This design was run with modified .lib files in place of the original ASAP7 PDK's. Gate delays, capacitances and power were changed (see the excerpt below), so these are not the results of the original ASAP7. The PDK's .lef, .gds and wire RC files are unchanged.

**config.mk**
```make
export PLATFORM = asap7
export DESIGN_NAME = multicycle_control_unit
export DESIGN_NICKNAME = d
export VERILOG_FILES = /design/src/rtl/ctrl_pkg.sv /design/src/rtl/ctrl_decode.sv /design/src/rtl/multicycle_control_unit.sv
export SDC_FILE = /design/constraint.sdc
export NUM_CORES = 1
export LEC_CHECK = 0
export ABC_AREA = 1
export BC_NLDM_LIB_FILES = /design/modified/asap7sc7p5t_AO_RVT_FF_nldm_211120.lib /design/modified/asap7sc7p5t_INVBUF_RVT_FF_nldm_220122.lib /design/modified/asap7sc7p5t_OA_RVT_FF_nldm_211120.lib /design/modified/asap7sc7p5t_SIMPLE_RVT_FF_nldm_211120.lib /design/modified/asap7sc7p5t_SEQ_RVT_FF_nldm_220123.lib
export BUFFER_PORTS_ARGS = -buffer_cell BUFx2_ASAP7_75t_R
export CORE_ASPECT_RATIO = 0.5
export CORE_MARGIN = 0.5
export CORE_UTILIZATION = 45
export CORNER = BC
export DETAILED_ROUTE_END_ITERATION = 10
export PLACE_DENSITY = 0.68
export SLEW_MARGIN = 10
export SYNTH_ARGS = -nofsm -noshare
export SYNTH_HDL_FRONTEND = slang
export SYNTH_HIERARCHICAL = 1
export SYNTH_MINIMUM_KEEP_SIZE = 0
export SYNTH_SLANG_ARGS = --single-unit
export TNS_END_PERCENT = 20
```
**constraint.sdc**
```tcl
# times in ps, capacitances in fF
create_clock -name clk -period 280 [get_ports clk]
set_input_delay 42 -clock clk [delete_from_list [all_inputs] [get_ports clk]]
set_output_delay 42 -clock clk [all_outputs]
set_load 1 [all_outputs]
```
**src/rtl/ctrl_pkg.sv**
```systemverilog
// Shared opcode map, FSM state encoding and control payload types.
package ctrl_pkg;

   localparam logic [3:0] OP_ADD     = 4'b0000;
   localparam logic [3:0] OP_ADDBASE = 4'b0001;
   localparam logic [3:0] OP_SUB     = 4'b0010;
   localparam logic [3:0] OP_ADDI    = 4'b0011;
   localparam logic [3:0] OP_MUL     = 4'b0100;
   localparam logic [3:0] OP_AND     = 4'b0101;
   localparam logic [3:0] OP_SHIFT   = 4'b0110;
   localparam logic [3:0] OP_LOAD    = 4'b0111;
   localparam logic [3:0] OP_LDI     = 4'b1000;
   localparam logic [3:0] OP_STORE   = 4'b1001;
   localparam logic [3:0] OP_STI     = 4'b1010;
   localparam logic [3:0] OP_CLEAR   = 4'b1011;
   localparam logic [3:0] OP_CMP     = 4'b1101;
   localparam logic [3:0] OP_HALT    = 4'b1111;

   typedef enum logic [2:0] {
      ST_FETCH,
      ST_DECODE,
      ST_MEM_PTR,
      ST_MEM,
      ST_EXEC,
      ST_WB,
      ST_HALT
   } state_t;

   // Instruction class produced by the opcode decoder
   typedef struct packed {
      logic is_r_type;
      logic alu_src;
      logic mem_to_reg;
      logic is_load;
      logic is_store;
      logic is_indirect;
      logic is_mul;
      logic is_addbase;
      logic is_halt;
      logic illegal;
   } dec_t;

   // Registered control outputs toward the datapath
   typedef struct packed {
      logic instr_ready;
      logic mem_req;
      logic mem_we;
      logic mem_addr_sel;
      logic pc_write;
      logic reg_write;
      logic mem_to_reg;
      logic alu_src;
      logic reg_dest;
      logic is_r_type;
      logic illegal_op;
      logic halted;
      logic busy;
   } ctrl_out_t;

   localparam ctrl_out_t OUT_RESET = '{instr_ready: 1'b1, default: 1'b0};

   // Width of the multiplier down-counter, which holds MUL_LATENCY-1
   function automatic int unsigned cnt_width(input int unsigned latency);
      return (latency > 2) ? $clog2(latency) : 1;
   endfunction

endpackage

```
**src/rtl/ctrl_decode.sv**
```systemverilog
// Combinational opcode classifier.
module ctrl_decode
   import ctrl_pkg::*;
#(
   parameter int unsigned OPCODE_W    = 4,
   parameter int unsigned INDIRECT_EN = 1
) (
   input  logic [OPCODE_W-1:0] opcode,
   output dec_t                dec
);

   logic       hi_set;
   logic [3:0] lo;

   // Classify the low nibble; any set bit above bit 3 makes the opcode illegal
   always_comb begin
      dec    = '0;
      lo     = opcode[3:0];
      hi_set = (OPCODE_W > 4) ? ((opcode >> 4) != '0) : 1'b0;
      if (hi_set) begin
         dec.illegal = 1'b1;
      end else begin
         case (lo)
            OP_ADD, OP_SUB, OP_AND, OP_SHIFT, OP_CLEAR, OP_CMP: dec.is_r_type = 1'b1;
            OP_MUL: begin
               dec.is_r_type = 1'b1;
               dec.is_mul    = 1'b1;
            end
            OP_ADDI:    dec.alu_src    = 1'b1;
            OP_ADDBASE: dec.is_addbase = 1'b1;
            OP_LOAD: begin
               dec.is_load    = 1'b1;
               dec.mem_to_reg = 1'b1;
            end
            OP_LDI: begin
               if (INDIRECT_EN != 0) begin
                  dec.is_load     = 1'b1;
                  dec.mem_to_reg  = 1'b1;
                  dec.is_indirect = 1'b1;
               end else begin
                  dec.illegal = 1'b1;
               end
            end
            OP_STORE: dec.is_store = 1'b1;
            OP_STI: begin
               if (INDIRECT_EN != 0) begin
                  dec.is_store    = 1'b1;
                  dec.is_indirect = 1'b1;
               end else begin
                  dec.illegal = 1'b1;
               end
            end
            OP_HALT: dec.is_halt = 1'b1;
            default: dec.illegal = 1'b1;
         endcase
      end
   end

endmodule

```
**src/rtl/multicycle_control_unit.sv**
```systemverilog
// Multi-cycle instruction sequencer: fetch, decode, execute, memory, write-back.
module multicycle_control_unit
   import ctrl_pkg::*;
#(
   parameter int unsigned OPCODE_W    = 4,
   parameter int unsigned MUL_LATENCY = 3,
   parameter int unsigned INDIRECT_EN = 1
) (
   input  logic                clk,
   input  logic                rst,
   input  logic                instr_valid,
   output logic                instr_ready,
   input  logic [OPCODE_W-1:0] opcode,
   input  logic                mem_ack,
   output logic                mem_req,
   output logic                mem_we,
   output logic                mem_addr_sel,
   output logic                ir_write,
   output logic                pc_write,
   output logic                reg_write,
   output logic                mem_to_reg,
   output logic                alu_src,
   output logic                reg_dest,
   output logic                is_r_type,
   output logic                illegal_op,
   output logic                halted,
   output logic                busy
);

   localparam int unsigned     CNT_W    = cnt_width(MUL_LATENCY);
   localparam logic [CNT_W-1:0] MUL_LOAD = CNT_W'(MUL_LATENCY - 1);

   state_t          state, next_state;
   dec_t            dec_in, dec_q, dec_next;
   logic [CNT_W-1:0] cnt, cnt_next;
   logic            second_pass, second_pass_next;
   logic            active;
   ctrl_out_t       out_q, out_next;

   ctrl_decode #(
      .OPCODE_W    (OPCODE_W),
      .INDIRECT_EN (INDIRECT_EN)
   ) u_decode (
      .opcode (opcode),
      .dec    (dec_in)
   );

   // State, latched decode, multiplier counter and output registers
   always_ff @(posedge clk) begin
      if (rst) begin
         state       <= ST_FETCH;
         dec_q       <= '0;
         cnt         <= '0;
         second_pass <= 1'b0;
         out_q       <= OUT_RESET;
      end else begin
         state       <= next_state;
         dec_q       <= dec_next;
         cnt         <= cnt_next;
         second_pass <= second_pass_next;
         out_q       <= out_next;
      end
   end

   // Next state, plus outputs derived from the state being entered so they register cleanly
   always_comb begin
      next_state       = state;
      dec_next         = dec_q;
      cnt_next         = cnt;
      second_pass_next = second_pass;
      out_next         = '0;
      active           = 1'b0;

      case (state)
         ST_FETCH: begin
            if (instr_valid) begin
               dec_next         = dec_in;
               second_pass_next = 1'b0;
               next_state       = ST_DECODE;
            end
         end
         ST_DECODE: begin
            if (dec_q.illegal) begin
               next_state = ST_FETCH;
            end else if (dec_q.is_halt) begin
               next_state = ST_HALT;
            end else begin
               next_state = ST_EXEC;
               if (dec_q.is_mul) cnt_next = MUL_LOAD;
            end
         end
         ST_EXEC: begin
            if (dec_q.is_mul && (cnt != '0)) begin
               cnt_next = cnt - CNT_W'(1);
            end else if ((dec_q.is_load || dec_q.is_store || dec_q.is_addbase) && !second_pass) begin
               next_state = dec_q.is_indirect ? ST_MEM_PTR : ST_MEM;
            end else begin
               next_state = ST_WB;
            end
         end
         ST_MEM_PTR: begin
            if (mem_ack) next_state = ST_MEM;
         end
         ST_MEM: begin
            if (mem_ack) begin
               if (dec_q.is_addbase) begin
                  next_state       = ST_EXEC;
                  second_pass_next = 1'b1;
               end else begin
                  // loads write back; stores use WB only for the PC advance
                  next_state = ST_WB;
               end
            end
         end
         ST_WB:   next_state = ST_FETCH;
         ST_HALT: next_state = ST_HALT;
         default: next_state = ST_FETCH;
      endcase

      active                = (next_state != ST_FETCH) && (next_state != ST_HALT);
      out_next.instr_ready  = (next_state == ST_FETCH);
      out_next.mem_req      = (next_state == ST_MEM_PTR) || (next_state == ST_MEM);
      out_next.mem_we       = (next_state == ST_MEM) && dec_next.is_store;
      out_next.mem_addr_sel = (next_state == ST_MEM) && dec_next.is_indirect;
      out_next.reg_write    = (next_state == ST_WB) && !dec_next.is_store;
      out_next.illegal_op   = (next_state == ST_DECODE) && dec_next.illegal;
      out_next.pc_write     = (next_state == ST_WB) || out_next.illegal_op;
      out_next.mem_to_reg   = active && dec_next.mem_to_reg;
      out_next.alu_src      = active && dec_next.alu_src;
      out_next.is_r_type    = active && dec_next.is_r_type;
      out_next.reg_dest     = active && dec_next.is_r_type;
      out_next.halted       = (next_state == ST_HALT);
      out_next.busy         = active;
   end

   // Instruction-register latch must coincide with the accepting cycle
   assign ir_write     = (state == ST_FETCH) && instr_valid && !rst;

   assign instr_ready  = out_q.instr_ready;
   assign mem_req      = out_q.mem_req;
   assign mem_we       = out_q.mem_we;
   assign mem_addr_sel = out_q.mem_addr_sel;
   assign pc_write     = out_q.pc_write;
   assign reg_write    = out_q.reg_write;
   assign mem_to_reg   = out_q.mem_to_reg;
   assign alu_src      = out_q.alu_src;
   assign reg_dest     = out_q.reg_dest;
   assign is_r_type    = out_q.is_r_type;
   assign illegal_op   = out_q.illegal_op;
   assign halted       = out_q.halted;
   assign busy         = out_q.busy;

endmodule

```
**asap7_excerpts/config.mk**
```make
# Some lines of asap7/config.mk
# The design's config.mk overrides what is set with ?=.
export DONT_USE_CELLS          = *x1p*_ASAP7* *xp*_ASAP7*
export DONT_USE_CELLS          += SDF* ICG*
export PLACE_DENSITY ?= 0.60
export MIN_ROUTING_LAYER       ?= M2
export MIN_CLK_ROUTING_LAYER   ?= M4
export MAX_ROUTING_LAYER       ?= M7
```
**asap7_excerpts/tech.lef**
```lef
# Some lines of asap7/lef/asap7_tech_1x_201209.lef
LAYER M2
  TYPE ROUTING ;
  DIRECTION HORIZONTAL ;
  WIDTH 0.018 ;
  PITCH 0.045 0.036 ;
END M2
LAYER M3
  TYPE ROUTING ;
  DIRECTION VERTICAL ;
  PITCH 0.036 ;
  WIDTH 0.018 ;
END M3
LAYER M4
  TYPE ROUTING ;
  DIRECTION HORIZONTAL ;
  PITCH 0.048 ;
  WIDTH 0.024 ;
END M4
LAYER M5
  TYPE ROUTING ;
  DIRECTION VERTICAL ;
  PITCH 0.048 ;
  WIDTH 0.024 ;
END M5
LAYER M6
  TYPE ROUTING ;
  DIRECTION HORIZONTAL ;
  PITCH 0.064 ;
  WIDTH 0.032 ;
END M6
LAYER M7
  TYPE ROUTING ;
  DIRECTION VERTICAL ;
  PITCH 0.064 ;
  WIDTH 0.032 ;
  TYPE ROUTING ;
  DIRECTION VERTICAL ;
END M7
# Some lines of asap7/lef/asap7sc7p5t_28_R_1x_220121a.lef
SITE asap7sc7p5t
  CLASS CORE ;
  SIZE 0.054 BY 0.270 ;
END asap7sc7p5t
```
**asap7_excerpts/setRC.tcl**
```tcl
# Some lines of asap7/setRC.tcl
# kohm/um and fF/um, for estimates until the routed wires are extracted.
set_layer_rc -layer M2 -resistance 4.62311E-02 -capacitance 1.84542E-01
set_layer_rc -layer M3 -resistance 3.63251E-02 -capacitance 1.53955E-01
set_layer_rc -layer M4 -resistance 2.03083E-02 -capacitance 1.89434E-01
set_layer_rc -layer M5 -resistance 1.93005E-02 -capacitance 1.71593E-01
set_layer_rc -layer M6 -resistance 1.18619E-02 -capacitance 1.76146E-01
set_layer_rc -layer M7 -resistance 1.25311E-02 -capacitance 1.47030E-01
set_wire_rc -signal -resistance 3.23151E-02 -capacitance 1.73323E-01
set_wire_rc -clock -resistance 5.13971E-02 -capacitance 1.44549E-01
```
**asap7_excerpts/modified/cells.lib**
```liberty
/* modified .lib: these are not the original PDK's values */
/* An excerpt, not the whole library; the values are the modified ones that the flow read. Cells:
   for some kinds of gate, the type with the most instances after synthesis (run 1). It also covers
   part of the worst setup path after layout (run 1). Some of that path's arcs have their delay
   table, with only the index points near the path's slews and loads. Further tables are examples,
   with their first few index points only. Units and nominal conditions, the same in each file, are
   given once. Other cells, attributes and tables are omitted. */
/* /design/modified/asap7sc7p5t_AO_RVT_FF_nldm_211120.lib (modified) */
library (asap7sc7p5t_AO_RVT_FF_nldm_211120) {
  delay_model : table_lookup;
  capacitive_load_unit (1,ff);
  leakage_power_unit : "1pW";
  time_unit : "1ps";
  voltage_unit : "1V";
  nom_voltage : 0.77;
  lu_table_template (delay_template_7x7_x1) {
    variable_1 : input_net_transition;
    variable_2 : total_output_net_capacitance;
  }
  cell (AOI21x1_ASAP7_75t_R) {
    area : 0.11664;
    leakage_power () {
      value : 75.945;
    }
    pin (Y) {
      direction : output;
      function : "(!A1 * !B) + (!A2 * !B)";
      timing () {
        related_pin : "A1";
        timing_sense : negative_unate;
        timing_type : combinational;
        cell_rise (delay_template_7x7_x1) {
          index_1 ("5, 10, 20");
          index_2 ("0.36, 0.72");
          values ( \
            "5.61005, 6.58411", \
            "6.49385, 7.5767", \
            "7.70303, 8.94988" \
          );
        }
      }
    }
    pin (A1) {
      direction : input;
      capacitance : 1.00423;
    }
    pin (A2) {
      direction : input;
      capacitance : 0.882714;
    }
    pin (B) {
      direction : input;
      capacitance : 1.00571;
    }
  }
}
/* /design/modified/asap7sc7p5t_INVBUF_RVT_FF_nldm_220122.lib (modified) */
library (asap7sc7p5t_INVBUF_RVT_FF_nldm_211120) {
  lu_table_template (delay_template_7x7_x1) {
    variable_1 : input_net_transition;
    variable_2 : total_output_net_capacitance;
  }
  power_lut_template (power_template_7x7_x1) {
    variable_1 : input_transition_time;
    variable_2 : total_output_net_capacitance;
  }
  cell (BUFx2_ASAP7_75t_R) {
    area : 0.0729;
    pin (Y) {
      direction : output;
      function : "A";
      timing () {
        related_pin : "A";
        timing_sense : positive_unate;
        timing_type : combinational;
        cell_fall (delay_template_7x7_x1) {
          index_1 ("5, 10, 20, 40");
          index_2 ("1.44, 2.88");
          values ( \
            "11.1179, 12.9526", \
            "12.4774, 14.3134", \
            "15.0716, 16.9149", \
            "19.0179, 20.9685" \
          );
        }
      }
    }
    pin (A) {
      direction : input;
      capacitance : 0.490486;
    }
  }
  cell (BUFx6f_ASAP7_75t_R) {
    area : 0.1458;
    leakage_power () {
      value : 206.135;
    }
    pin (Y) {
      direction : output;
      function : "A";
    }
    pin (A) {
      direction : input;
      capacitance : 1.13319;
    }
  }
  cell (INVx1_ASAP7_75t_R) {
    area : 0.04374;
    leakage_power () {
      value : 25.7668;
    }
    pin (Y) {
      direction : output;
      function : "!A";
      internal_power () {
        related_pin : "A";
        rise_power (power_template_7x7_x1) {
          index_1 ("5, 10");
          index_2 ("0.72, 1.44, 2.88");
          values ( \
            "0.173287, 0.178469, 0.182722", \
            "0.166845, 0.169964, 0.173121" \
          );
        }
      }
    }
    pin (A) {
      direction : input;
      capacitance : 0.738413;
    }
  }
  cell (INVx5_ASAP7_75t_R) {
    area : 0.10206;
    pin (Y) {
      direction : output;
      function : "!A";
      timing () {
        related_pin : "A";
        timing_sense : negative_unate;
        timing_type : combinational;
        cell_fall (delay_template_7x7_x1) {
          index_1 ("10, 20");
          index_2 ("5.76, 11.52");
          values ( \
            "7.09776, 9.98421", \
            "9.01964, 12.7441" \
          );
        }
      }
    }
    pin (A) {
      direction : input;
      capacitance : 3.48669;
    }
  }
}
/* /design/modified/asap7sc7p5t_OA_RVT_FF_nldm_211120.lib (modified) */
library (asap7sc7p5t_OA_RVT_FF_nldm_211120) {
  lu_table_template (delay_template_7x7_x1) {
    variable_1 : input_net_transition;
    variable_2 : total_output_net_capacitance;
  }
  cell (OAI21x1_ASAP7_75t_R) {
    area : 0.11664;
    leakage_power () {
      value : 75.0912;
    }
    pin (Y) {
      direction : output;
      function : "(!A1 * !A2) + (!B)";
      timing () {
        related_pin : "A1";
        timing_sense : negative_unate;
        timing_type : combinational;
        cell_rise (delay_template_7x7_x1) {
          index_1 ("5, 10");
          index_2 ("0.72, 1.44, 2.88");
          values ( \
            "7.24289, 9.06304, 12.5846", \
            "8.67304, 10.4646, 13.997" \
          );
        }
      }
    }
    pin (A1) {
      direction : input;
      capacitance : 1.00376;
    }
    pin (A2) {
      direction : input;
      capacitance : 0.873925;
    }
    pin (B) {
      direction : input;
      capacitance : 1.1169;
    }
  }
}
/* /design/modified/asap7sc7p5t_SIMPLE_RVT_FF_nldm_211120.lib (modified) */
library (asap7sc7p5t_SIMPLE_RVT_FF_nldm_250407) {
  lu_table_template (delay_template_7x7) {
    variable_1 : input_net_transition;
    variable_2 : total_output_net_capacitance;
  }
  power_lut_template (power_template_7x7) {
    variable_1 : input_transition_time;
    variable_2 : total_output_net_capacitance;
  }
  cell (AND2x2_ASAP7_75t_R) {
    area : 0.08748;
    cell_leakage_power : 73.1116;
    leakage_power () {
      value : 73.1116;
    }
    pin (Y) {
      direction : output;
      function : "(A * B)";
      timing () {
        related_pin : "A";
        timing_sense : positive_unate;
        timing_type : combinational;
        cell_rise (delay_template_7x7) {
          index_1 ("5, 10, 20");
          index_2 ("1.44, 2.88");
          values ( \
            "16.5656, 19.4021", \
            "17.6713, 20.5051", \
            "19.6446, 22.4934" \
          );
        }
      }
    }
    pin (A) {
      direction : input;
      capacitance : 0.593803;
    }
    pin (B) {
      direction : input;
      capacitance : 0.605862;
    }
  }
  cell (NAND2x1_ASAP7_75t_R) {
    area : 0.08748;
    cell_leakage_power : 78.1344;
    leakage_power () {
      value : 78.1344;
    }
    pin (Y) {
      direction : output;
      function : "(!A) + (!B)";
      internal_power () {
        related_pin : "B";
        rise_power (power_template_7x7) {
          index_1 ("5, 10, 20");
          index_2 ("0.72, 1.44, 2.88");
          values ( \
            "0.261582, 0.285994, 0.30833", \
            "0.238578, 0.259758, 0.284393", \
            "0.230446, 0.243116, 0.260114" \
          );
        }
      }
    }
    pin (A) {
      direction : input;
      capacitance : 1.01424;
    }
    pin (B) {
      direction : input;
      capacitance : 1.01572;
    }
  }
  cell (NAND2x2_ASAP7_75t_R) {
    area : 0.1458;
    pin (Y) {
      direction : output;
      function : "(!A) + (!B)";
      timing () {
        related_pin : "A";
        timing_sense : negative_unate;
        timing_type : combinational;
        cell_rise (delay_template_7x7) {
          index_1 ("40, 80");
          index_2 ("1.44, 2.88, 5.76");
          values ( \
            "13.1019, 15.6018, 19.8914", \
            "17.9849, 21.2398, 26.879" \
          );
        }
      }
    }
    pin (A) {
      direction : input;
      capacitance : 1.97314;
    }
    pin (B) {
      direction : input;
      capacitance : 2.08845;
    }
  }
  cell (NOR2x2_ASAP7_75t_R) {
    area : 0.1458;
    cell_leakage_power : 90.8308;
    leakage_power () {
      value : 90.8308;
    }
    pin (Y) {
      direction : output;
      function : "(!A * !B)";
      timing () {
        related_pin : "B";
        timing_sense : negative_unate;
        timing_type : combinational;
        cell_fall (delay_template_7x7) {
          index_1 ("10, 20, 40");
          index_2 ("5.76, 11.52, 23.04");
          values ( \
            "15.2542, 23.454, 39.6269", \
            "18.8962, 27.2148, 43.4429", \
            "24.1595, 34.4683, 51.1393" \
          );
        }
      }
    }
    pin (A) {
      direction : input;
      capacitance : 2.00289;
    }
    pin (B) {
      direction : input;
      capacitance : 2.11525;
    }
  }
  cell (OR2x2_ASAP7_75t_R) {
    area : 0.08748;
    cell_leakage_power : 131.363;
    leakage_power () {
      value : 131.363;
    }
    pin (Y) {
      direction : output;
      function : "(A) + (B)";
      timing () {
        related_pin : "A";
        timing_sense : positive_unate;
        timing_type : combinational;
        cell_rise (delay_template_7x7) {
          index_1 ("5, 10, 20");
          index_2 ("1.44, 2.88, 5.76");
          values ( \
            "14.9979, 17.4709, 21.8307", \
            "16.6366, 19.1033, 23.4711", \
            "19.7252, 22.1918, 26.548" \
          );
        }
      }
    }
    pin (A) {
      direction : input;
      capacitance : 0.62579;
    }
    pin (B) {
      direction : input;
      capacitance : 0.623526;
    }
  }
  cell (XOR2x1_ASAP7_75t_R) {
    area : 0.17496;
    cell_leakage_power : 133.421;
    leakage_power () {
      value : 133.421;
    }
    pin (Y) {
      direction : output;
      function : "(A * !B) + (!A * B)";
      timing () {
        related_pin : "A";
        timing_sense : non_unate;
        timing_type : combinational;
        cell_rise (delay_template_7x7) {
          index_1 ("5, 10");
          index_2 ("0.72, 1.44");
          values ( \
            "6.79907, 8.44925", \
            "7.74611, 9.40381" \
          );
        }
      }
    }
    pin (A) {
      direction : input;
      capacitance : 1.92151;
    }
    pin (B) {
      direction : input;
      capacitance : 1.91752;
    }
  }
}
/* /design/modified/asap7sc7p5t_SEQ_RVT_FF_nldm_220123.lib (modified) */
library (asap7sc7p5t_SEQ_RVT_FF_nldm_220123) {
  lu_table_template (delay_template_7x7) {
    variable_1 : input_net_transition;
    variable_2 : total_output_net_capacitance;
  }
  power_lut_template (passive_power_template_7x1) {
    variable_1 : input_transition_time;
  }
  cell (DFFHQNx1_ASAP7_75t_R) {
    area : 0.2916;
    leakage_power () {
      value : 143.163;
    }
    pin (QN) {
      direction : output;
      function : "IQN";
      timing () {
        related_pin : "CLK";
        timing_sense : non_unate;
        timing_type : rising_edge;
        cell_fall (delay_template_7x7) {
          index_1 ("20, 40");
          index_2 ("5.76, 11.52");
          values ( \
            "77.6269, 98.6332", \
            "83.1928, 104.184" \
          );
        }
      }
    }
    pin (CLK) {
      direction : input;
      capacitance : 0.485469;
      internal_power () {
        when : "(!D * !QN)";
        fall_power (passive_power_template_7x1) {
          index_1 ("5, 10, 20");
          values ( \
            "0.883225, 0.876096, 0.86975" \
          );
        }
      }
    }
    pin (D) {
      direction : input;
      capacitance : 0.577855;
    }
    ff (IQN,IQNN) {
      clocked_on : "CLK";
      next_state : "!D";
    }
  }
}
```
The following results are with the modified .lib, not the original.
Use of the excerpt's cells after synthesis (run 1)
{ "synth_cell_usage": {"columns": ["lib_cell", "n", "area_um2"], "rows": [
  ["INVx1", 36, 1.575],
  ["DFFHQNx1", 28, 8.165],
  ["NAND2x1", 20, 1.750],
  ["NAND2x2", 10, 1.458],
  ["AOI21x1", 10, 1.166],
  ["OAI21x1", 8, 0.933],
  ["NOR2x2", 7, 1.021],
  ["BUFx6f", 4, 0.583],
  ["BUFx2", 4, 0.292],
  ["INVx5", 2, 0.204],
  ["AND2x2", 2, 0.175],
  ["XOR2x1", 1, 0.175],
  ["OR2x2", 1, 0.087],
  ["types not in the excerpt (16)", 51, 6.240],
  ["all cells", 184, 23.824]
]} }

Worst setup path after layout (run 1), arc by arc
Extracted parasitics: loads include the wires, and delays are computed at the effective capacitance, not at the whole load.
{ "layout_launch": {"path_type": "register -> output", "launch_clock_arrival_ps": 32.1} }
{ "layout_arcs": {"columns": ["lib_cell", "arc", "edge_in_out", "input_wire_delay_ps", "input_transition_ps", "load_cap_fF", "arc_delay_ps", "t_out_ps"], "rows": [
  ["DFFHQNx1", "CLK -> QN", "rise -> fall", 0.0, 30.2, 7.56, 86.8, 118.9],
  ["NAND2x2", "A -> Y", "fall -> rise", 0.4, 68.8, 2.22, 18.2, 137.5],
  ["NOR2x2", "B -> Y", "rise -> fall", 0.2, 19.1, 8.49, 22.0, 159.7],
  ["NAND2x2", "B -> Y", "fall -> rise", 1.1, 33.3, 3.53, 13.5, 174.2],
  ["INVx5", "A -> Y", "rise -> fall", 0.2, 15.9, 8.57, 9.3, 183.7],
  ["BUFx2", "A -> Y", "fall -> fall", 0.6, 13.8, 1.09, 13.0, 197.3]
]} }
{ "layout_capture": {"t_arrival_ps": 197.4, "required_time_ps": 238.0, "slack_ps": 40.6} }

The following results are with the modified .lib, not the original.
==> summary.txt, run 1 <==
Timing
  – Worst-margin pin slew: 77.69 ps
  – Fin crit share: 85.50%
  – Number of endpoints with negative hold slack in the final report: 0
  – RSZ-0062 raised after global routing: false
  – Number of slew-limit violations in the final report: 0
  – Shortest clock period the worst path allows after layout: roughly 240 ps
  – Worst Hold Margin: 12.71 ps
  – Setup violators final: 0
  – Summed negative setup slack over all endpoints: 0 ps
  – Slew Limit Headroom: 75.72%
  – Achievable clock frequency: ~4200 MHz
  – Worst-case clock skew: 3.896 ps

Synthesis
  – Share of Yosys cell area claimed by the top area cell type: about a third
  – Library cell with the largest summed area after synthesis: DFFHQNx1_ASAP7_75t_R
  – Synth top area cells: DFFHQNx1_ASAP7_75t_R (34%), NAND3x1_ASAP7_75t_R (8.1%), NAND2x1_ASAP7_75t_R (7.3%)
  – Most instantiated cells after synthesis: INVx1_ASAP7_75t_R (36), DFFHQNx1_ASAP7_75t_R (28), NAND2x1_ASAP7_75t_R (20)
  – Sequential-to-total area share from yosys stat: 34.27%
  – Async S/R FF share, synth: 0%
  – Number of distinct library cells after synthesis: 29
  – Number of synthesis warnings: 33
  – Syn nets: between 150 and 200
  – Most instantiated flip-flop cell in the synthesis netlist: DFFHQNx1_ASAP7_75t_R
  – Syn Inst Count: 184
  – Netlist area before placement: 23.82 um2
  – Avg Inst Size Synth: 0.1295 um2
  – Dominant cell by count in the synthesized netlist: INVx1_ASAP7_75t_R
  – Synth Register Bits: 28

Drt
  – Drt first-iter violations: 14
  – Routed len/inst: 1.397 um
  – Remaining DRCs: 0
  – DRT antenna net count: 0
  – DR vias: 1350
  – Detailed-route vias per instance: 5.696
  – DRT Pass-1 Iters: 2
  – Aggregate routed wire length: 331 um

GRT
  – Global-route M2 utilization: 17.14%
  – Via count of the first global-routing pass: 1290
  – Largest net degree at the start of global routing: 17
  – M3 track utilization from global routing: between 10% and 20%
  – Routing layer with the top usage in global route: M2
  – Overflow left after global routing: 0
  – GRT Total Usage: 6.774%
  – First-pass GRT wire length: 574 um
  – M4 Usage GRT: just under 2%

Worst setup path
  – Top fanout value on the critical path: 10
  – Startpoint of the worst-slack reg-to-reg timing path: state[0]$_SDFF_PP0_
  – Depth of the worst register-to-register path: 7
  – Worst setup path end: ir_write
  – Worst endpoint required time: 238 ps
  – Kind of end point of the critical path: output pin
  – Buffers & Inverters on Critical Path: 2
  – FF-to-FF End: alu_src$_SDFF_PP0_
  – Worst EP arrival: 197 ps
  – Kind of critical path: register to output pin
  – Cell at the slowest stage of the critical path: DFFHQNx1_ASAP7_75t_R
  – Critical Path Stages: 5
  – Slowest Stage Delay on Critical Path: 87 ps
  – Crit-path cells: NAND2x2, NOR2x2, NAND2x2, INVx5, BUFx2
  – Startpoint of the most critical setup path: state[2]$_SDFF_PP0_
  – Cell family with the largest share of critical-path delay: flip-flops
  – Launching element type of the critical path: register
  – R2R Setup Slk: 70 ps
  – Cell with the most instances on the worst path: NAND2x2_ASAP7_75t_R

Clock tree
  – TritonCTS sink count: 28
  – Post-CTS setup repair buffer count: 0
  – Clock edge transition at the registers on the reported setup and hold paths: 30 ps
  – Number of clock buffers inserted by TritonCTS: 3
  – H-Tree Depth: 1
  – Cts repair resizes: 0
  – Maximum number of buffers from clock root to sink: 2
  – Root buffer selected by CTS: BUFx2_ASAP7_75t_R
  – Count of hold-fix buffers inserted at cts: 0
  – Clock latency reported for the late side of the worst-skew pair: 32 ps
  – Clock tree from TritonCTS: done

Layout
  – Largest regs: dec_q (10), state (3), cnt (2)
  – Layout Nets: 210
  – Post-route design area: 25.82 um2
  – Diodes inserted: 0
  – Proportion of layout cells with a drive suffix above 1: 31.34%
  – Reg with most FFs: dec_q
  – Area Growth Syn to Fin: 8.383%
  – Largest register FFs: 10

Power
  – Share of power burned in combinational logic: 24.8%
  – Ratio of total power to cell area: 14380 mW/mm2
  – Clock network fraction of design power: between 20% and 30%
  – Fraction of power spent switching nets: 28.70%
  – Cell-internal power: 0.2648 mW
  – Sequential share of power: 54.7%
  – Post-layout total power: ~0.37 mW
  – Static leakage: 14.58 nW
  – Total net switching power: 0.1066 mW
  – Maximum vdd ir drop: ~0.0037 V

Die
  – IO Count: 22
  – Placeable Area: 49.60 um2
  – Die Wd: 11.29 um
  – Starting Density: roughly 48%
  – Chip Height: 6.145 um
  – Die footprint: between 60 and 70 um2
  – FP Rows: 18

Place
  – Detail Placement HPWL: 285.9 um
  – Final GP Congestion: 0.5592
  – Count of buffers inserted at the top-level ports: 21
  – Post-placement cell area: 25.53 um2

Hold path
  – Type of the most critical hold path: primary input to register

Status
  – Run status: completed

Run
  – Count of max-cap constraint violations: 0
-- cell families after synthesis --
| group | count (synthesis) | share of synthesized area, % |
|---|---|---|
| compound gates | 34 | 17.87 |
| xor+xnor | 1 | 0.7344 |
| buf+inv | 59 | 14.57 |
| flops | 28 | 34.27 |
| simple gates | 62 | 32.56 |
-- per-stage QoR --
step,setup WS [ps],instances,util (%)
final,40.61,237,52.06
after floorplan,87.96,184,-
after global placement,73.58,233,51.47
after global routing,33.50,237,52.06
after CTS,40.78,237,52.06
after detailed placement,72.96,233,51.47
-- final cells by class --
class	instances	area (um2)
well taps	36	1.050
fillers	248	23.78
repair buffers	21	1.531
inverters	51	2.595
flip-flops and latches	28	8.165
clock inverters	1	0.07290
multi-input cells	97	12.19
clock buffers	3	0.2187
-- worst min-delay path by stage --
stage / from / endpoint / cells after the start / slack, ps
2_1_floorplan: rst / busy$_SDFF_PP0_ / 2 / 50
3_3_place_gp: rst / cnt[1]$_SDFFE_PP0P_ / 2 / 52
3_5_place_dp: rst / cnt[0]$_SDFFE_PP0P_ / 2 / 52
4_1_cts: rst / cnt[0]$_SDFFE_PP0P_ / 2 / 13
5_1_grt: rst / cnt[1]$_SDFFE_PP0P_ / 2 / 12
6_report: rst / busy$_SDFF_PP0_ / 2 / 13
-- power groups by stage --
stage / clock, mW / sequential [mW] / combinational [mW]
CTS: 0.0770 / 0.203 / 0.0925
finish: 0.0759 / 0.203 / 0.0922
global placement: 0 / 0.211 / 0.0918
floorplan: 0 / 0.208 / 0.0809
global route: 0.0801 / 0.204 / 0.0963
detailed placement: 0 / 0.211 / 0.0924
-- worst register-to-register path: stages, from the launching register on --
cell and delay, ps:
DFFHQNx1_ASAP7_75t_R 82, INVx2_ASAP7_75t_R 20, NOR2x1_ASAP7_75t_R 16, INVx1_ASAP7_75t_R 12
OAI21x1_ASAP7_75t_R 13, AOI211x1_ASAP7_75t_R 24, OAI21x1_ASAP7_75t_R 19, AOI21x1_ASAP7_75t_R 11
-- metal layers --
layer / routed length, um / up-vias
M1: - / 589
M2: 160 / 698
M3: 144 / 47
M4: 13 / 16
M5: 11 / 0
M6: 0 / 0
M7: 0 / -
-- layout by cell type, fill, tap and decap left out, drive strengths merged --
master,instances
AO22,5
AND2,2
NAND3,13
INV,52
AOI21,10
NOR3,2
BUF,24
OAI22,1
AND3,2
OR2,1
AOI211,3
AO32,1
AOI22,3
NAND2,30
DFFHQN,28
NOR2,12
AO21,3
XOR2,1
OAI21,8
Power figures use the tool's default switching activity.
==> run 2: changes to the inputs <==
- CTS_CLUSTER_SIZE: not set -> 10
- PLACE_DENSITY: 0.68 -> 0.63
The following results are with the modified .lib, not the original.
==> run 2 against run 1 <==
Net effect: largest cell class unchanged; final cell count is the same; register-to-register slack gained 4 ps; first-iteration DRC count is the same; worst hold slack lost 0.49 ps; global-route usage grew 0.11 points; sequential share of layout area is the same; routed wire length grew 2.4%; sequential cell count is the same; clock skew shrank 0.66 ps; critical path depth is the same.
==> summary.txt, run 2 (synthesized netlist as in run 1, its figures left out) <==
Clock tree
  – Clock latency reported for the late side of the worst-skew pair: 32 ps (about the same)
  – TritonCTS sink count: 28 (unchanged)
  – Maximum number of buffers from clock root to sink: 2 (unchanged)
  – Number of clock buffers inserted by TritonCTS: 3 (unchanged)
  – Post-CTS setup repair buffer count: 0 (unchanged)
  – Clock tree from TritonCTS: done
  – Clock edge transition at the registers on the reported setup and hold paths: 29 ps (-2 ps)
  – Cts repair resizes: 0 (unchanged)
  – Count of hold-fix buffers inserted at cts: 0 (unchanged)
  – H-Tree Depth: 1 (unchanged)
  – Root buffer selected by CTS: BUFx2_ASAP7_75t_R

Layout
  – Non-filler cells in the finished layout: 237 (unchanged)
  – Area Growth Syn to Fin: 8.383% (unchanged)
  – Reg with most FFs: dec_q
  – Layout Nets: 210 (unchanged)
  – Diodes inserted: 0 (unchanged)
  – Largest regs: dec_q (10), state (3), cnt (2)
  – Proportion of layout cells with a drive suffix above 1: 31.34% (unchanged)
  – Commonest non-fill, non-tap cell in the layout: INVx1_ASAP7_75t_R
  – Most frequent cells in the layout: INVx1_ASAP7_75t_R (36), DFFHQNx1_ASAP7_75t_R (28), BUFx2_ASAP7_75t_R (24)
  – Largest register FFs: 10 (unchanged)

Place
  – Count of buffers inserted at the top-level ports: 21 (unchanged)
  – Final GP Congestion: 0.5596 (about the same)
  – Detail Placement HPWL: 290.2 um (+1.5%)
  – DP Cell Count: 233 (unchanged)
  – Worst setup slack before clock tree synthesis: 74.80 ps (+1.835 ps)

Drt
  – Detailed-route vias per instance: 5.835 (+2.4%)
  – Routed len/inst: 1.430 um (+2.4%)
  – DRT Pass-1 Iters: 2 (unchanged)
  – DRT antenna net count: 0 (unchanged)
  – Remaining DRCs: 0 (unchanged)
  – Aggregate routed wire length: 339 um (+2.4%)
  – DR vias: 1383 (+2.4%)
  – Drt first-iter violations: 14 (unchanged)

GRT
  – First-pass GRT wire length: 583 um (+1.6%)
  – Via count of the first global-routing pass: 1324 (+2.6%)
  – GRT Total Usage: 6.885% (+0.11 points)
  – Largest net degree at the start of global routing: 17 (unchanged)
  – Overflow left after global routing: 0 (unchanged)

Worst setup path
  – Top fanout value on the critical path: 10 (unchanged)
  – Worst EP arrival: 197 ps (about the same)
  – Launching element type of the critical path: register
  – Depth of the worst register-to-register path: 7 (unchanged)
  – Kind of end point of the critical path: output pin
  – Kind of critical path: register to output pin
  – Worst endpoint required time: 238 ps (about the same)

Power
  – Clock network fraction of design power: 20.2% (-0.2 points)
  – Post-layout total power: 0.3701 mW (-0.33%)
  – Static leakage: 14.58 nW (unchanged)
  – Share of power burned in combinational logic: 24.9% (about the same)
  – Sequential share of power: 54.9% (+0.2 points)
  – Maximum vdd ir drop: 0.003994 V (+9.0%)
  – Fraction of power spent switching nets: 28.50% (-0.20 points)
  – Cell-internal power: 0.2647 mW (about the same)
  – Total net switching power: 0.1055 mW (-1.0%)
  – Ratio of total power to cell area: 14330 mW/mm2 (-0.33%)

Timing
  – Fin crit share: 85.52% (about the same)
  – Smallest setup slack after layout: 40.55 ps (-0.06080 ps)
  – Worst Hold Margin: 12.22 ps (-0.4941 ps)
  – Achievable clock frequency: 4176 MHz (about the same)
  – Slew Limit Headroom: 75.63% (-0.088 points)
  – Summed negative setup slack over all endpoints: 0 ps (unchanged)
  – Worst-margin pin slew: 77.97 ps (+0.2823 ps)
  – Worst-case clock skew: 3.233 ps (-0.6625 ps)
  – RSZ-0062 raised after global routing: false
  – Shortest clock period the worst path allows after layout: 239.5 ps (+0.06080 ps)
  – Setup violators final: 0 (unchanged)
  – Number of slew-limit violations in the final report: 0 (unchanged)
  – Number of endpoints with negative hold slack in the final report: 0 (unchanged)

Die
  – Placeable Area: 49.60 um2 (unchanged)
  – Die footprint: 69.37 um2 (unchanged)
  – Die Wd: 11.29 um (unchanged)
  – Chip Height: 6.145 um (unchanged)
  – Starting Density: 48.03% (unchanged)
  – IO Count: 22 (unchanged)
  – FP Rows: 18 (unchanged)

Hold path
  – Type of the most critical hold path: primary input to register
  – Instance count along the most critical hold path: 2 (unchanged)

Run
  – Count of max-cap constraint violations: 0 (unchanged)

Status
  – Run status: completed
run 2: cell counts in the layout (fill, tap and decap cells not counted):
Identical to the previous run, type by type.
run 2: power by group through the flow:
stage / Clock [mW] / Combinational (mW) / Sequential (mW)
2_1_floorplan: 0 / 0.0809 / 0.208
3_3_place_gp: 0 / 0.0924 / 0.211
3_5_place_dp: 0 / 0.0928 / 0.211
4_1_cts: 0.0762 / 0.0930 / 0.203
5_1_grt: 0.0798 / 0.0967 / 0.204
6_report: 0.0746 / 0.0922 / 0.203
run 2: routing by layer:
layer / vias to the layer above / wire length [um] / share of wire [%] / track usage [%]
M1: 588 / - / - / -
M2: 732 / 163 / 48 / 17.32
M3: 44 / 145 / 43 / 12.28
M4: 19 / 18 / 5.3 / 1.961
M5: 0 / 13 / 3.8 / 2.204
M6: 0 / 0 / 0 / 0
M7: - / 0 / 0 / 0
run 2: final timing paths:
| kind | startpoint | endpoint | slack (ps) |
|---|---|---|---|
| worst min register to register | dec_q[7]$_SDFF_PP0_ | dec_q[7]$_SDFF_PP0_ | 55 |
| worst min-delay path | rst | cnt[0]$_SDFFE_PP0P_ | 12 |
| worst max register to register | state[0]$_SDFF_PP0_ | alu_src$_SDFF_PP0_ | 75 |
| worst max-delay path | state[2]$_SDFF_PP0_ | ir_write | 41 |
run 2: final cells by class:
| cell class | count | area (um2) |
|---|---|---|
| timing repair buffer | 21 | 1.531 |
| inverter | 51 | 2.595 |
| fill | 295 | 23.78 |
| sequential | 28 | 8.165 |
| clock buffer | 3 | 0.2187 |
| clock inverter | 1 | 0.07290 |
| multi-input combinational | 97 | 12.19 |
| tap | 36 | 1.050 |
run 2: stage by stage:
| step | utilization [%] | cell area [um2] |
|---|---|---|
| after floorplan | - | 23.82 |
| after global placement | 51.47 | 25.53 |
| after detailed placement | 51.47 | 25.53 |
| after CTS | 52.06 | 25.82 |
| after global routing | 52.06 | 25.82 |
| final | 52.06 | 25.82 |
run 2: worst max-delay path: stages (launching register included):
cell and delay (ps):
DFFHQNx1_ASAP7_75t_R 86, NAND2x2_ASAP7_75t_R 18, NOR2x2_ASAP7_75t_R 22, NAND2x2_ASAP7_75t_R 14
INVx5_ASAP7_75t_R 9, BUFx2_ASAP7_75t_R 13
==> run 3: changes to the inputs <==
- ABC_AREA: 1 -> not set
The following results are with the modified .lib, not the original.
==> run 3 against run 2 <==
Net effect: die area fell by 9.3%; worst hold slack worse by 3.4 ps; first-iteration DRC count grew to 2.6 times the previous value; fmax rose by 2.5%; clock-buffer cell count increased by 1; routed wire length down 9.1%; sequential share of layout area increased by 5.0 points; global-route usage fell by 0.38 points; synthesized area is 11% lower; critical endpoint unchanged; largest power group is now combinational logic.
==> summary.txt, run 3 <==
Status
  – Run status: completed

Synthesis
  – Number of synthesis warnings: 33 (unchanged)
  – Avg Inst Size Synth: 0.1246 um2 (-3.8%)
  – Synth top area cells: DFFHQNx1_ASAP7_75t_R (38%), OA211x2_ASAP7_75t_R (5.5%), AND3x1_ASAP7_75t_R (5.3%)
  – Dominant cell by count in the synthesized netlist: DFFHQNx1_ASAP7_75t_R
  – Syn nets: 179 (-6.8%)
  – Synth Register Bits: 28 (unchanged)
  – Most instantiated flip-flop cell in the synthesis netlist: DFFHQNx1_ASAP7_75t_R
  – Number of distinct library cells after synthesis: 32 (+10%)
  – Library cell with the largest summed area after synthesis: DFFHQNx1_ASAP7_75t_R
  – Sequential-to-total area share from yosys stat: 38.33% (+4.1 points)
  – Most instantiated cells after synthesis: DFFHQNx1_ASAP7_75t_R (28), INVx1_ASAP7_75t_R (21), AND3x1_ASAP7_75t_R (13), BUFx2_ASAP7_75t_R (13), NAND2x1_ASAP7_75t_R (11)
  – Async S/R FF share, synth: 0% (unchanged)
  – Syn Inst Count: 171 (-7.1%)
  – Netlist area before placement: 21.30 um2 (-11%)
  – Share of Yosys cell area claimed by the top area cell type: 38.33% (+4.1 points)

Power
  – Sequential share of power: 39.6% (-15 points)
  – Maximum vdd ir drop: 0.007042 V (+76%)
  – Total net switching power: 0.2207 mW (+110%)
  – Cell-internal power: 0.5403 mW (+100%)
  – Clock network fraction of design power: 11.4% (-8.8 points)
  – Ratio of total power to cell area: 34160 mW/mm2 (+140%)
  – Fraction of power spent switching nets: 29.00% (+0.51 points)
  – Static leakage: 12.81 nW (-12%)
  – Share of power burned in combinational logic: 49.0% (+24 points)

Timing
  – Number of slew-limit violations in the final report: 0 (unchanged)
  – Worst-margin pin slew: 97.58 ps (+19.60 ps)
  – Smallest setup slack after layout: 46.34 ps (+5.792 ps)
  – Worst-case clock skew: 2.727 ps (-0.5061 ps)
  – Summed negative setup slack over all endpoints: 0 ps (unchanged)
  – Shortest clock period the worst path allows after layout: 233.7 ps (-5.792 ps)
  – RSZ-0062 raised after global routing: false
  – Achievable clock frequency: 4280 MHz (+2.5%)
  – Slew Limit Headroom: 69.51% (-6.1 points)
  – Setup violators final: 0 (unchanged)
  – Fin crit share: 83.45% (-2.1 points)
  – Number of endpoints with negative hold slack in the final report: 0 (unchanged)

Die
  – Starting Density: 48.01% (about the same)
  – Chip Height: 5.865 um (-4.6%)
  – FP Rows: 17 (-1)
  – Die Wd: 10.73 um (-5.0%)
  – Die footprint: 62.93 um2 (-9.3%)
  – IO Count: 22 (unchanged)
  – Placeable Area: 44.37 um2 (-11%)

Clock tree
  – H-Tree Depth: 1 (unchanged)
  – Count of hold-fix buffers inserted at cts: 0 (unchanged)
  – Maximum number of buffers from clock root to sink: 2 (unchanged)
  – Clock tree from TritonCTS: done
  – Cts repair resizes: 0 (unchanged)
  – Clock latency reported for the late side of the worst-skew pair: 31 ps (about the same)
  – Clock edge transition at the registers on the reported setup and hold paths: 28 ps (about the same)
  – TritonCTS sink count: 28 (unchanged)
  – Root buffer selected by CTS: BUFx2_ASAP7_75t_R
  – Post-CTS setup repair buffer count: 0 (unchanged)
  – Number of clock buffers inserted by TritonCTS: 3 (unchanged)

Place
  – Count of buffers inserted at the top-level ports: 21 (unchanged)
  – Detail Placement HPWL: 236.3 um (-19%)
  – Final GP Congestion: 0.5290 (-5.5%)
  – Worst setup slack before clock tree synthesis: 58.22 ps (-16.58 ps)

Worst setup path
  – Launching element type of the critical path: register
  – Kind of end point of the critical path: output pin
  – Worst EP arrival: 192 ps (-6 ps)
  – Worst endpoint required time: 238 ps (about the same)
  – Depth of the worst register-to-register path: 5 (-2)
  – Kind of critical path: register to output pin
  – Top fanout value on the critical path: 7 (-3)

Drt
  – Remaining DRCs: 0 (unchanged)
  – Drt first-iter violations: 37 (+23)
  – Detail Route M4 WL: 25 um (+39%)
  – DRT Pass-1 Iters: 2 (unchanged)
  – DR vias: 1361 (-1.6%)
  – Detailed-route vias per instance: 6.450 (+11%)
  – Routed len/inst: 1.460 um (+2.1%)
  – Sum of routed wire segments on M2: 144 um (-12%)
  – Length of routed M3 wiring: 128 um (-12%)
  – Aggregate routed wire length: 308 um (-9.1%)
  – DRT antenna net count: 0 (unchanged)

Run
  – Count of max-cap constraint violations: 0 (unchanged)

Layout
  – Proportion of layout cells with a drive suffix above 1: 39.55% (+8.2 points)
  – Layout Nets: 186 (-11%)
  – Commonest non-fill, non-tap cell in the layout: DFFHQNx1_ASAP7_75t_R
  – Share of the core filled with cells in the final layout: 50.21% (-1.8 points)
  – Most frequent cells in the layout: DFFHQNx1_ASAP7_75t_R (28), BUFx2_ASAP7_75t_R (24), INVx1_ASAP7_75t_R (21)
  – Diodes inserted: 0 (unchanged)
  – Largest register FFs: 10 (unchanged)
  – Area Growth Syn to Fin: 4.588%
  – Reg with most FFs: dec_q
  – Largest regs: dec_q (10), state (3), cnt (2)

GRT
  – GRT Total Usage: 6.506% (-0.38 points)
  – First-pass GRT wire length: 520 um (-11%)
  – Largest net degree at the start of global routing: 21 (+4)
  – Via count of the first global-routing pass: 1210 (-8.6%)
  – Overflow left after global routing: 0 (unchanged)

Hold path
  – Instance count along the most critical hold path: 2 (unchanged)
  – Type of the most critical hold path: primary input to register
## run 3: cell count changes after synthesis, sizes merged, moves of 10 or more
cell	before	now
NAND3	13	1
INV	51	26
AND3	2	20
OA211	0	10
BUF	8	23
NAND2	30	11
## run 3: area by class of cell
class	count	area (um2)
well taps	34	0.9914
inverters	26	1.225
fillers	219	22.09
clock buffers	4	0.3353
flip-flops and latches	28	8.165
multi-input cells	94	9.681
repair buffers	25	1.881
## run 3: worst paths after layout
path / slack, ps / start / endpoint
max reg2reg: 57 / dec_q[3]$_SDFFE_PP0P_ / instr_ready$_SDFF_PP1_
min reg2reg: 63 / second_pass$_SDFFE_PP0P_ / second_pass$_SDFFE_PP0P_
min: 9 / rst / cnt[1]$_SDFFE_PP0P_
max: 46 / state[1]$_SDFF_PP0_ / ir_write
## run 3: routing by layer
layer	track usage [%]	part of all wire, %
M2	17.26	47
M3	11.15	42
M4	2.174	8.1
M5	1.614	3.6
M6	0	0
M7	0	0
## run 3: kinds of logic (layout without fill, tap and decap cells)
kind of cell,after synthesis,count (layout),share of synthesized area (%)
AND/OR/NAND/NOR,67,67,30.87
buffers and inverters,49,55,16.22
flip-flops,28,28,38.33
AO/OA/AOI/OAI,26,26,13.83
XOR/XNOR,1,1,0.7529
## run 3: per-stage QoR
stage          total power, mW  std cells  cell area, um2  hold WS, ps
3_5_place_dp            0.6809        207           21.94        47.47
6_report                0.7610        211           22.28        8.774
4_1_cts                 0.7610        211           22.28        8.716
3_3_place_gp            0.6819        207           21.94        46.84
2_1_floorplan           0.7012        171           21.30        32.70
5_1_grt                 0.7830        211           22.28        7.599
## run 3: worst max-delay path, stage by stage (launching register included)
cell                  delay, ps
DFFHQNx1_ASAP7_75t_R         73
BUFx3_ASAP7_75t_R            21
AND3x1_ASAP7_75t_R           33
AND2x2_ASAP7_75t_R           22
BUFx2_ASAP7_75t_R            11
## run 3: power by group through the flow
stage | registers [mW] | clock network (mW) | logic, mW
2_1_floorplan | 0.304 | 0 | 0.398
3_3_place_gp | 0.310 | 0 | 0.372
3_5_place_dp | 0.310 | 0 | 0.371
4_1_cts | 0.301 | 0.0872 | 0.373
5_1_grt | 0.304 | 0.0908 | 0.389
6_report | 0.301 | 0.0868 | 0.373
